File: config.mk
export PLATFORM = asap7
export DESIGN_NAME = huffman_param
export DESIGN_NICKNAME = d
export VERILOG_FILES = /design/src/rtl/huffman_pkg.sv /design/src/rtl/huffman_min2.sv /design/src/rtl/huffman_param.sv
export SDC_FILE = /design/constraint.sdc
export NUM_CORES = 2
export LEC_CHECK = 0
export ABC_AREA = 1
export BUFFER_PORTS_ARGS = -buffer_cell BUFx3_ASAP7_75t_R
export CAP_MARGIN = 5
export CORE_MARGIN = 1
export CORE_UTILIZATION = 45
export CORNER = TC
export CTS_CLUSTER_SIZE = 14
export DETAILED_ROUTE_END_ITERATION = 10
export SYNTH_ARGS = -nofsm -noshare
export SYNTH_HDL_FRONTEND = slang
export SYNTH_HIERARCHICAL = 1
export SYNTH_MINIMUM_KEEP_SIZE = 0
export SYNTH_SLANG_ARGS = --single-unit
File: constraint.sdc
# times in ps, capacitances in fF
create_clock -name clk -period 8710 [get_ports clk]
set_clock_uncertainty 10 [all_clocks]
set_input_delay 871 -clock clk [delete_from_list [all_inputs] [get_ports clk]]
set_output_delay 871 -clock clk [all_outputs]
set_load 5 [all_outputs]
File: src/rtl/huffman_pkg.sv
// huffman_pkg: shared types and helpers for the parametrised Huffman encoder.
//   state_t        - controller states IDLE/COUNT/CNT_OUT/BUILD/DONE
//   node_t         - merge-tree node {weight, member mask, active}; the fields
//                    are sized for the largest supported build (16 symbols)
//   wgt_w()        - node weight width that can hold any sum of counts
//   lowest_member()- index of the lowest set bit of a member mask (tie-break key)
package huffman_pkg;

  localparam int MAX_SYM   = 16;
  localparam int MAX_WGT_W = 32;

  typedef enum logic [2:0] {
    ST_IDLE    = 3'd0,
    ST_COUNT   = 3'd1,
    ST_CNT_OUT = 3'd2,
    ST_BUILD   = 3'd3,
    ST_DONE    = 3'd4
  } state_t;

  typedef struct packed {
    logic [MAX_WGT_W-1:0] weight;
    logic [MAX_SYM-1:0]   members;
    logic                 active;
  } node_t;

  // Total of NUM_SYM counts of CNT_W bits never exceeds CNT_W+clog2(NUM_SYM) bits.
  function automatic int wgt_w(input int cnt_w, input int num_sym);
    return cnt_w + $clog2(num_sym);
  endfunction

  function automatic logic [3:0] lowest_member(input logic [MAX_SYM-1:0] mask);
    logic [3:0] idx;
    idx = 4'd0;
    // Scan downwards so the last hit is the lowest set bit.
    for (int i = MAX_SYM - 1; i >= 0; i--) begin
      idx = mask[i] ? 4'(i) : idx;
    end
    return idx;
  endfunction

endpackage

File: src/rtl/huffman_min2.sv
// huffman_min2: combinational two-minimum finder over the node list.
//   nodes  in   node list (NUM_SYM entries)
//   min1   out  index of the lightest active node
//   min2   out  index of the next lightest active node
//   valid  out  1 when at least two nodes are active (a merge is possible)
// Ordering: lower weight first; on equal weight the node whose lowest member
// index is larger comes first.
module huffman_min2
  import huffman_pkg::*;
#(
  parameter int NUM_SYM = 6
) (
  input  node_t                      nodes [NUM_SYM],
  output logic [$clog2(NUM_SYM)-1:0] min1,
  output logic [$clog2(NUM_SYM)-1:0] min2,
  output logic                       valid
);

  localparam int IDX_W = $clog2(NUM_SYM);

  logic f1_s;
  logic f2_s;

  // True when node a should be picked ahead of node b.
  function automatic logic better(input node_t a, input node_t b);
    logic res;
    if (a.weight < b.weight) begin
      res = 1'b1;
    end else if (a.weight == b.weight) begin
      res = (lowest_member(a.members) > lowest_member(b.members));
    end else begin
      res = 1'b0;
    end
    return res;
  endfunction

  // Two sequential scans: best node, then best node excluding the first.
  always_comb begin
    min1 = '0;
    min2 = '0;
    f1_s = 1'b0;
    f2_s = 1'b0;
    for (int i = 0; i < NUM_SYM; i++) begin
      if (nodes[i].active && (!f1_s || better(nodes[i], nodes[min1]))) begin
        min1 = IDX_W'(i);
        f1_s = 1'b1;
      end else begin
        // current best stands
      end
    end
    for (int i = 0; i < NUM_SYM; i++) begin
      if (nodes[i].active && (i != int'(min1)) &&
          (!f2_s || better(nodes[i], nodes[min2]))) begin
        min2 = IDX_W'(i);
        f2_s = 1'b1;
      end else begin
        // current runner-up stands
      end
    end
    valid = f1_s & f2_s;
  end

endmodule

File: src/rtl/huffman_param.sv
// huffman_param: per-frame symbol histogram followed by Huffman code build.
//   clk, reset  clock and asynchronous active-high reset
//   gray_valid  sample strobe; a frame is a contiguous run of valid cycles
//   gray_data   symbol value; only 1..NUM_SYM are counted
//   busy        high whenever the controller is not idle
//   CNT_valid   one-cycle pulse, CNT final (slice k-1 = count of symbol k)
//   CNT         per-symbol counts
//   code_valid  one-cycle pulse, HC and M final
//   HC, M       per-symbol code (LSB-aligned, root bit at the top) and mask
// Build option: HUFF_SAT_EN makes counts saturate at 2^CNT_W-1; without it
// counts wrap and a count that wraps to 0 marks the symbol inactive.
module huffman_param
  import huffman_pkg::*;
#(
  parameter int NUM_SYM = 6,
  parameter int DATA_W  = 8,
  parameter int CNT_W   = 8,
  parameter int CODE_W  = 8
) (
  input  logic                      clk,
  input  logic                      reset,
  input  logic                      gray_valid,
  input  logic [DATA_W-1:0]         gray_data,
  output logic                      busy,
  output logic                      CNT_valid,
  output logic [NUM_SYM*CNT_W-1:0]  CNT,
  output logic                      code_valid,
  output logic [NUM_SYM*CODE_W-1:0] HC,
  output logic [NUM_SYM*CODE_W-1:0] M
);

  localparam int WGT_W = wgt_w(CNT_W, NUM_SYM);
  localparam int IDX_W = $clog2(NUM_SYM);

  state_t              state_r;
  logic                busy_r;
  logic                cnt_valid_r;
  logic                code_valid_r;
  logic [CNT_W-1:0]    cnt_r  [NUM_SYM];
  logic [CODE_W-1:0]   hc_r   [NUM_SYM];
  logic [CODE_W-1:0]   m_r    [NUM_SYM];
  node_t               node_r [NUM_SYM];
  logic [IDX_W-1:0]    min1_s;
  logic [IDX_W-1:0]    min2_s;
  logic                pair_valid_s;
  logic [NUM_SYM-1:0]  hit_s;
  logic [WGT_W-1:0]    sum_s;

  function automatic logic [CNT_W-1:0] bump(input logic [CNT_W-1:0] c);
`ifdef HUFF_SAT_EN
    return (&c) ? c : c + CNT_W'(1);
`else
    return c + CNT_W'(1);
`endif
  endfunction

  huffman_min2 #(.NUM_SYM(NUM_SYM)) u_min2 (
    .nodes (node_r),
    .min1  (min1_s),
    .min2  (min2_s),
    .valid (pair_valid_s)
  );

  assign sum_s = WGT_W'(node_r[min1_s].weight + node_r[min2_s].weight);

  // One-hot decode of the incoming sample against symbols 1..NUM_SYM.
  always_comb begin
    hit_s = '0;
    for (int k = 0; k < NUM_SYM; k++) begin
      hit_s[k] = gray_valid && (32'(gray_data) == 32'(k + 1));
    end
  end

  // Controller, histogram and code-build state.
  // CNT_valid is registered out of the CNT_OUT state (visible on the first
  // BUILD cycle) and code_valid on the BUILD->DONE edge (visible in DONE), so
  // code_valid trails CNT_valid by the number of active symbols, minimum 1.
  always_ff @(posedge clk or posedge reset) begin
    if (reset) begin
      state_r      <= ST_IDLE;
      busy_r       <= 1'b0;
      cnt_valid_r  <= 1'b0;
      code_valid_r <= 1'b0;
      for (int k = 0; k < NUM_SYM; k++) begin
        cnt_r[k]  <= '0;
        hc_r[k]   <= '0;
        m_r[k]    <= '0;
        node_r[k] <= '0;
      end
    end else begin
      cnt_valid_r  <= 1'b0;
      code_valid_r <= 1'b0;
      case (state_r)
        ST_IDLE: begin
          if (gray_valid) begin
            for (int k = 0; k < NUM_SYM; k++) begin
              cnt_r[k] <= hit_s[k] ? CNT_W'(1) : CNT_W'(0);
              hc_r[k]  <= '0;
              m_r[k]   <= '0;
            end
            state_r <= ST_COUNT;
            busy_r  <= 1'b1;
          end
        end
        ST_COUNT: begin
          if (gray_valid) begin
            for (int k = 0; k < NUM_SYM; k++) begin
              if (hit_s[k]) begin
                cnt_r[k] <= bump(cnt_r[k]);
              end
            end
          end else begin
            state_r <= ST_CNT_OUT;
          end
        end
        ST_CNT_OUT: begin
          cnt_valid_r <= 1'b1;
          for (int k = 0; k < NUM_SYM; k++) begin
            node_r[k].weight  <= MAX_WGT_W'(cnt_r[k]);
            node_r[k].members <= MAX_SYM'(1) << k;
            node_r[k].active  <= (cnt_r[k] != CNT_W'(0));
          end
          state_r <= ST_BUILD;
        end
        ST_BUILD: begin
          if (pair_valid_s) begin
            // m+1 is the one-hot bit at the member's current length.
            for (int k = 0; k < NUM_SYM; k++) begin
              if (node_r[min1_s].members[k]) begin
                hc_r[k] <= hc_r[k] | (m_r[k] + CODE_W'(1));
                m_r[k]  <= (m_r[k] << 1) | CODE_W'(1);
              end else if (node_r[min2_s].members[k]) begin
                m_r[k]  <= (m_r[k] << 1) | CODE_W'(1);
              end
            end
            node_r[min2_s].weight  <= MAX_WGT_W'(sum_s);
            node_r[min2_s].members <= node_r[min2_s].members | node_r[min1_s].members;
            node_r[min1_s].active  <= 1'b0;
          end else begin
            // Slot k always keeps symbol k as a member, so a zero mask on an
            // active slot only happens when a single symbol was present.
            for (int k = 0; k < NUM_SYM; k++) begin
              if (node_r[k].active && (m_r[k] == CODE_W'(0))) begin
                m_r[k] <= CODE_W'(1);
              end
            end
            code_valid_r <= 1'b1;
            state_r      <= ST_DONE;
          end
        end
        ST_DONE: begin
          state_r <= ST_IDLE;
          busy_r  <= 1'b0;
        end
        default: begin
          state_r <= ST_IDLE;
          busy_r  <= 1'b0;
        end
      endcase
    end
  end

  assign busy       = busy_r;
  assign CNT_valid  = cnt_valid_r;
  assign code_valid = code_valid_r;

  for (genvar g = 0; g < NUM_SYM; g++) begin : g_flat
    assign CNT[g*CNT_W +: CNT_W]  = cnt_r[g];
    assign HC[g*CODE_W +: CODE_W] = hc_r[g];
    assign M[g*CODE_W +: CODE_W]  = m_r[g];
  end

endmodule
== After elaboration in Yosys (flattened, before gate mapping) ==
Cells that the tools add are included.
Cells by class
  magnitude comparators: 30
  equal/unequal tests: 52
  muxes and demuxes: 358
  bitwise operators: 19
  reductions and logical operators: 89
  $add $sub $neg: 13
Operator list (count)
  49-bit binary-select mux with 3-bit select: 10
  4-bit two-way mux: 224
  294-bit bitwise mux: 3
  49-bit two-way mux: 17
  294-bit case mux with 2 select lines: 1
  49-bit demux with 3-bit select: 3
  294-bit two-way mux: 1
  32-bit == test: 9
  32-bit < comparator: 9
  48-bit case mux with 2 select lines: 3
  48-bit two-way mux: 5
  8-bit two-way mux: 30
  28-bit two-way mux: 4
  8-bit by 1-bit adder with 8-bit output (second input constant): 12
  4-bit AND reduction: 18
  8-bit zero test: 6
  8-bit bitwise OR: 6
  8-bit nonzero test: 6
  1-bit two-way mux: 43
  4-bit >= comparator (second input constant): 10
  4-bit > comparator: 9
  2-bit != test (second input constant): 17
  1-bit logical AND: 30
  3-bit two-way mux: 9
  29 further kinds: 76
Word-level totals
  flip-flop bits (word level): 444
  bits of input ports: 11
  output and inout port bits: 147

== Logic depth before layout (Yosys ltp) ==
  depth in word-level cells: 247
  gate-level depth with buffers: 161
  mapped depth without buffers: 150

== Hierarchy ==
Netlist, hierarchy kept.
Modules (own cells, without submodules)
  huffman_min2: instances 1, area each 359.484 um^2, cells an instance 3981
  huffman_param: instances 1, area each 288.436 um^2, cells an instance 2166

== Worst setup path after synthesis ==
No wires, ideal clock.
  path kind: register to register
  start: register node_r[268] (netlist bit)
  end: register node_r[121] (netlist bit)
  arrival: 3139.4 ps
  cell stages (with the launch flop): 141
  clock period less this slack: 3171.7 ps
  slack: 5538.3 ps
  path buffers: 18
  required time: 8677.7 ps
  setup time: 22.3 ps
  path through: DFFASRHQNx1 -> INVx1 -> INVx1 -> NOR2x1 -> OR4x1 -> OR3x1 -> INVx1 -> AOI21x1 -> NOR2x1 -> INVx1 -> AOI21x1 -> OAI21x1 -> AOI21x1 -> NOR2x2 -> BUFx6f -> BUFx6f -> NAND2x2 -> OA21x2 -> [... 105 more ...] -> NAND2x1 -> OAI21x1 -> AOI21x1 -> OAI21x1 -> BUFx6f -> BUFx6f -> NAND2x1 -> NAND3x1 -> NAND2x1 -> NOR2x1 -> NOR2x2 -> FAx1 -> AOI21x1 -> OAI21x1 -> OAI21x1 -> XOR2x2 -> NAND2x1 -> AOI21x1
Between the ends
  longest elaborated chain between the ends: 231
RTL lines
  from (decl): line huffman_param.sv:42  | node_t node_r [NUM_SYM];
  parallel branches: the longest is 109 deep, another holds 32-bit < comparator
  3-bit two-way mux *: line huffman_min2.sv:44  | if (nodes[i].active && (!f1_s || better(nodes[i], nodes[min1]))) begin
  via min1_s[2]: line huffman_param.sv:43  | logic [IDX_W-1:0] min1_s;
  3-bit nonzero test: line huffman_min2.sv:52  | if (nodes[i].active && (i != int'(min1)) &&
  1-bit logical AND: line huffman_min2.sv:52
  1-bit two-way mux: line huffman_min2.sv:52
  1-bit zero test: line huffman_min2.sv:53  | (!f2_s || better(nodes[i], nodes[min2]))) begin
  1-bit logical OR: line huffman_min2.sv:53
  [... 106 more ...]
  via min2_s[0]: line huffman_param.sv:44  | logic [IDX_W-1:0] min2_s;
  [... 2 more ...]
  28-bit two-way mux or 1-bit logical AND (tied branches)
  28-bit two-way mux or 49-bit two-way mux (tied branches)
  11-bit adder or 49-bit demux with 3-bit select (tied branches): line huffman_param.sv:64, huffman_param.sv:136
  294-bit bitwise mux: line huffman_param.sv:136  | node_r[min2_s].weight <= MAX_WGT_W'(sum_s);
  294-bit bitwise mux *: line huffman_param.sv:137  | node_r[min2_s].members <= node_r[min2_s].members | node_r[min1_s].members;
  294-bit bitwise mux *: line huffman_param.sv:138  | node_r[min1_s].active <= 1'b0;
  294-bit two-way mux *: line huffman_param.sv:126  | if (pair_valid_s) begin
  294-bit case mux with 2 select lines *: line huffman_param.sv:93  | case (state_r)
Mark *: on every way through the listed nets, which the timed path passes. The select of a mux whose other input is x is not followed.
A chain may end at the register's enable or synchronous reset.

== Worst setup path after layout ==
  start: register node_r[261] (netlist bit)
  end: register node_r[73] (netlist bit)
Between the ends
  longest elaborated chain between the ends: 247
RTL lines
  4-bit two-way mux (6 in series)
  4-bit two-way mux (3 in series): line huffman_pkg.sv:36  | idx = mask[i] ? 4'(i) : idx;
  4-bit two-way mux (6 in series)
  4-bit two-way mux: line huffman_pkg.sv:36
  4-bit > comparator: line huffman_min2.sv:30  | res = (lowest_member(a.members) > lowest_member(b.members));
  1-bit two-way mux: line huffman_min2.sv:29  | end else if (a.weight == b.weight) begin
  1-bit two-way mux: line huffman_min2.sv:27  | if (a.weight < b.weight) begin
  1-bit logical OR: line huffman_min2.sv:44
  [... 106 more ...]
  via min1_s[2]: line huffman_param.sv:43
  [... 111 more ...]
  via min2_s[0]: line huffman_param.sv:44
  [... 2 more ...]
  28-bit two-way mux or 1-bit logical AND (tied branches)
  28-bit two-way mux or 49-bit two-way mux (tied branches)
  11-bit adder or 49-bit demux with 3-bit select (tied branches): line huffman_param.sv:64, huffman_param.sv:136
  294-bit bitwise mux: line huffman_param.sv:136
  294-bit bitwise mux *: line huffman_param.sv:137
  294-bit bitwise mux *: line huffman_param.sv:138
  294-bit two-way mux *: line huffman_param.sv:126
  294-bit case mux with 2 select lines *: line huffman_param.sv:93
The timed path passes the listed nets; every way through them passes the cells marked *. The select of a mux whose other input is x is not followed.

==> results.cfg <==
[timing]
setup_violations = 0
fmax_mhz = 196
rsz0062_at_grt = false
min_period_ps = 5115
timing.final.max_slew_violations = 0
max_slew.worst_pin.slew_ps = 270
hold_viol = 0
worst_slew_margin_rel = 0.157
setup_tns_ps = 0
fin_crit_sh = 0.587
timing.hold.ws_ps = 47.9

[yosys]
syn_area_um2 = 648
synth-seq-cells = 318
syn_inst = 6147
ys_types = 57
synth_warnings = 33
ys_seq_area_frac = 0.186
avgSynthCellArea_um2 = 0.105
synth_flop_cell = DFFASRHQNx1
async_flop_share = 1.00

[placement]
port-buffer-count = 157
dpl.hpwl_um = 15900
gp_congestion = 0.666

[detailed_routing]
first_pass_iters = 7
routed_wl_um = 20200
drt_iter0_markers = 1107
drc_errors = 0
wl_m3_um = 10300
final_antenna_net_count = 0
m4_length_um = 2360
wire_per_inst_um = 2.77
vias = 55400
via_per_inst = 7.58
wl_m2_um = 7100

[clock_network]
cts_tree = built
cts_buffer_depth = 3
htree_levels = 1
cts-root-buf = BUFx8
numCtsBuffers = 26
clk_pin_slew_ps = 14
clk_latency_ps = 103
post-cts-setup-buffers = 0
clock_sinks = 318
ctsHoldBuffers = 0
cts_resized = 0

[global_routing]
grt.busiest_layer = M2
track_usage = 0.146
grt_start_max_net_pins = 87
grt_overflow_total = 0
grtUsagem4 = 0.0380
grt_pass1_vias = 47400
use_m2 = 0.327
grt_pass1_wl_um = 28900
use_m3 = 0.320

[setup_path]
reg2reg_setup_slack_ps = 3595
crit_path_end_kind = register
cp_data_arrival_time_ps = 5181
reg2regPathDepth = 129
startpoint_type = register
path_class = reg -> reg
critPathRequiredTime_ps = 8776
critPathMaxFanout = 64
slowest_stage = INVx1
r2r-end = node_r[73]$_DFFE_PP0P_
max_stage_delay_ps = 119
r2r_start = node_r[261]$_DFFE_PP0P_

[layout]
fin_util = 0.486
drive_gt1_frac = 0.178
nNetsFinal = 6973
area_growth_pct = 7.48
antennaDiodeCount = 0

[min_path]
hold_start = node_r[253]$_DFFE_PP0P_
min_delay_path_depth = 1
min_path_type = reg -> reg
min_to = node_r[253]$_DFFE_PP0P_

[run_status]
status = completed

[run]
cap_violations = 0

[floorplanning]
dieArea_um2 = 1600
start_util = 0.452
rows = 140
die_w_um = 39.9
die_h_um = 39.9
io_pins = 158
core_um2 = 1430
routing by layer:
metal | vias up | part of all wire
M7 | - | 0
M5 | 2 | 0.022
M4 | 356 | 0.12
M6 | 0 | 0
M1 | 20800 | -
M2 | 30400 | 0.35
M3 | 3845 | 0.51
sequential cells by signal, summed over array words and instances, names as in the netlist:
register    flops
HC             48
node_r        168
M              48
CNT_valid       1
busy            1
code_valid      1
CNT            48
state_r         3
cell usage after synthesis, types with 4 or more instances:
library cell | n | area share
OR3x1 | 110 | 0.015
OAI22x1 | 62 | 0.014
OR2x2 | 44 | 0.0059
AO221x1 | 29 | 0.0065
AO21x2 | 5 | 0.00079
INVx1 | 1137 | 0.077
BUFx12f | 5 | 0.0020
DFFASRHQNx1 | 318 | 0.19
NOR2x1 | 763 | 0.10
BUFx4 | 5 | 0.00079
AOI22x1 | 25 | 0.0056
NAND3x1 | 65 | 0.016
AO32x1 | 41 | 0.0074
BUFx4f | 40 | 0.0072
NAND2x1 | 689 | 0.093
AO22x1 | 113 | 0.023
AND2x2 | 326 | 0.044
BUFx3 | 60 | 0.0081
BUFx2 | 119 | 0.013
OA21x2 | 307 | 0.048
OR4x1 | 25 | 0.0039
AND3x1 | 190 | 0.026
BUFx5 | 6 | 0.0011
OA211x2 | 82 | 0.015
BUFx6f | 25 | 0.0056
AND5x1 | 11 | 0.0020
AO21x1 | 493 | 0.067
OAI21x1 | 393 | 0.071
AND4x1 | 36 | 0.0057
NAND2x2 | 20 | 0.0045
XOR2x2 | 110 | 0.027
AOI21x1 | 305 | 0.055
OA22x2 | 25 | 0.0056
OR5x1 | 7 | 0.0013
AOI211x1 | 10 | 0.0027
XNOR2x2 | 10 | 0.0025
MAJx2 | 28 | 0.0057
AOI221x1 | 4 | 0.0013
NOR2x2 | 24 | 0.0054
INVx2 | 18 | 0.0016
NOR3x1 | 41 | 0.010
worst max-delay path by stage:
stage,startpoint,to,slack (ps),depth (start not counted)
detailed placement,node_r[261]$_DFFE_PP0P_,node_r[73]$_DFFE_PP0P_,3778,131
global placement,node_r[261]$_DFFE_PP0P_,node_r[73]$_DFFE_PP0P_,3772,133
finish,node_r[261]$_DFFE_PP0P_,node_r[73]$_DFFE_PP0P_,3595,129
floorplan,node_r[268]$_DFFE_PP0P_,node_r[121]$_DFFE_PP0P_,5538,140
global route,node_r[261]$_DFFE_PP0P_,node_r[73]$_DFFE_PP0P_,3503,131
CTS,node_r[261]$_DFFE_PP0P_,node_r[71]$_DFFE_PP0P_,3773,131
cells in the final DEF, fill, tap and decap left out, types with 23 or more instances in the layout:
cell type,Yosys,layout
NOR3x1,41,41
MAJx2,28,28
AO22x1,113,113
AO21x1,493,493
TIEHIx1,1,318
OR2x2,44,44
NAND2x1,689,689
OAI22x1,62,62
BUFx16f,0,23
OA21x2,307,307
TIELOx1,1,533
INVx1,1137,1135
AO32x1,41,41
AO221x1,29,29
OA22x2,25,25
OR4x1,25,25
OA211x2,82,82
XOR2x2,110,110
NOR2x2,24,24
OAI21x1,393,393
AND4x1,36,36
NAND3x1,65,65
AND3x1,190,190
DFFASRHQNx1,318,318
AND2x2,326,326
NOR2x1,763,763
AOI21x1,305,305
AOI22x1,25,25
BUFx3,60,194
OR3x1,110,110
critical path, delay by kind of cell (launching register included):
kind / cells / cell delay [ps]
xor+xnor: 3 / 95
flops: 1 / 64
simple gates: 57 / 1770
compound gates: 45 / 1480
buf+inv: 24 / 1259
metrics by stage:
stage	setup slack (ps)	area, um^2	instances
2_1_floorplan	5538	685	6996
3_3_place_gp	3772	688	7282
3_5_place_dp	3778	688	7284
4_1_cts	3773	696	7312
5_1_grt	3503	696	7312
6_report	3595	696	7312
cell type report:
type                    instances  area (um^2)
well taps                     351         10.2
fillers                      8235          737
multi-input cells            4405          451
flip-flops and latches        318          121
inverters                    1162         51.5
repair buffers                197         17.5
clock buffers                  26         7.90
clock inverters                 2        0.452
tie cells                     851         37.2
kinds of logic after synthesis:
logic type	after synthesis	share of synthesized area
AND/OR/NAND/NOR	2358	0.337
flip-flops	318	0.186
adder cells (fa/ha/maj)	29	0.00599
AO/OA/AOI/OAI	1896	0.323
XOR/XNOR	122	0.0302
buffers and inverters	1422	0.118
other	2	0.000135
Power is not shown: default switching activity piles up to over one toggle a cycle in this logic, so the estimate is an artifact.
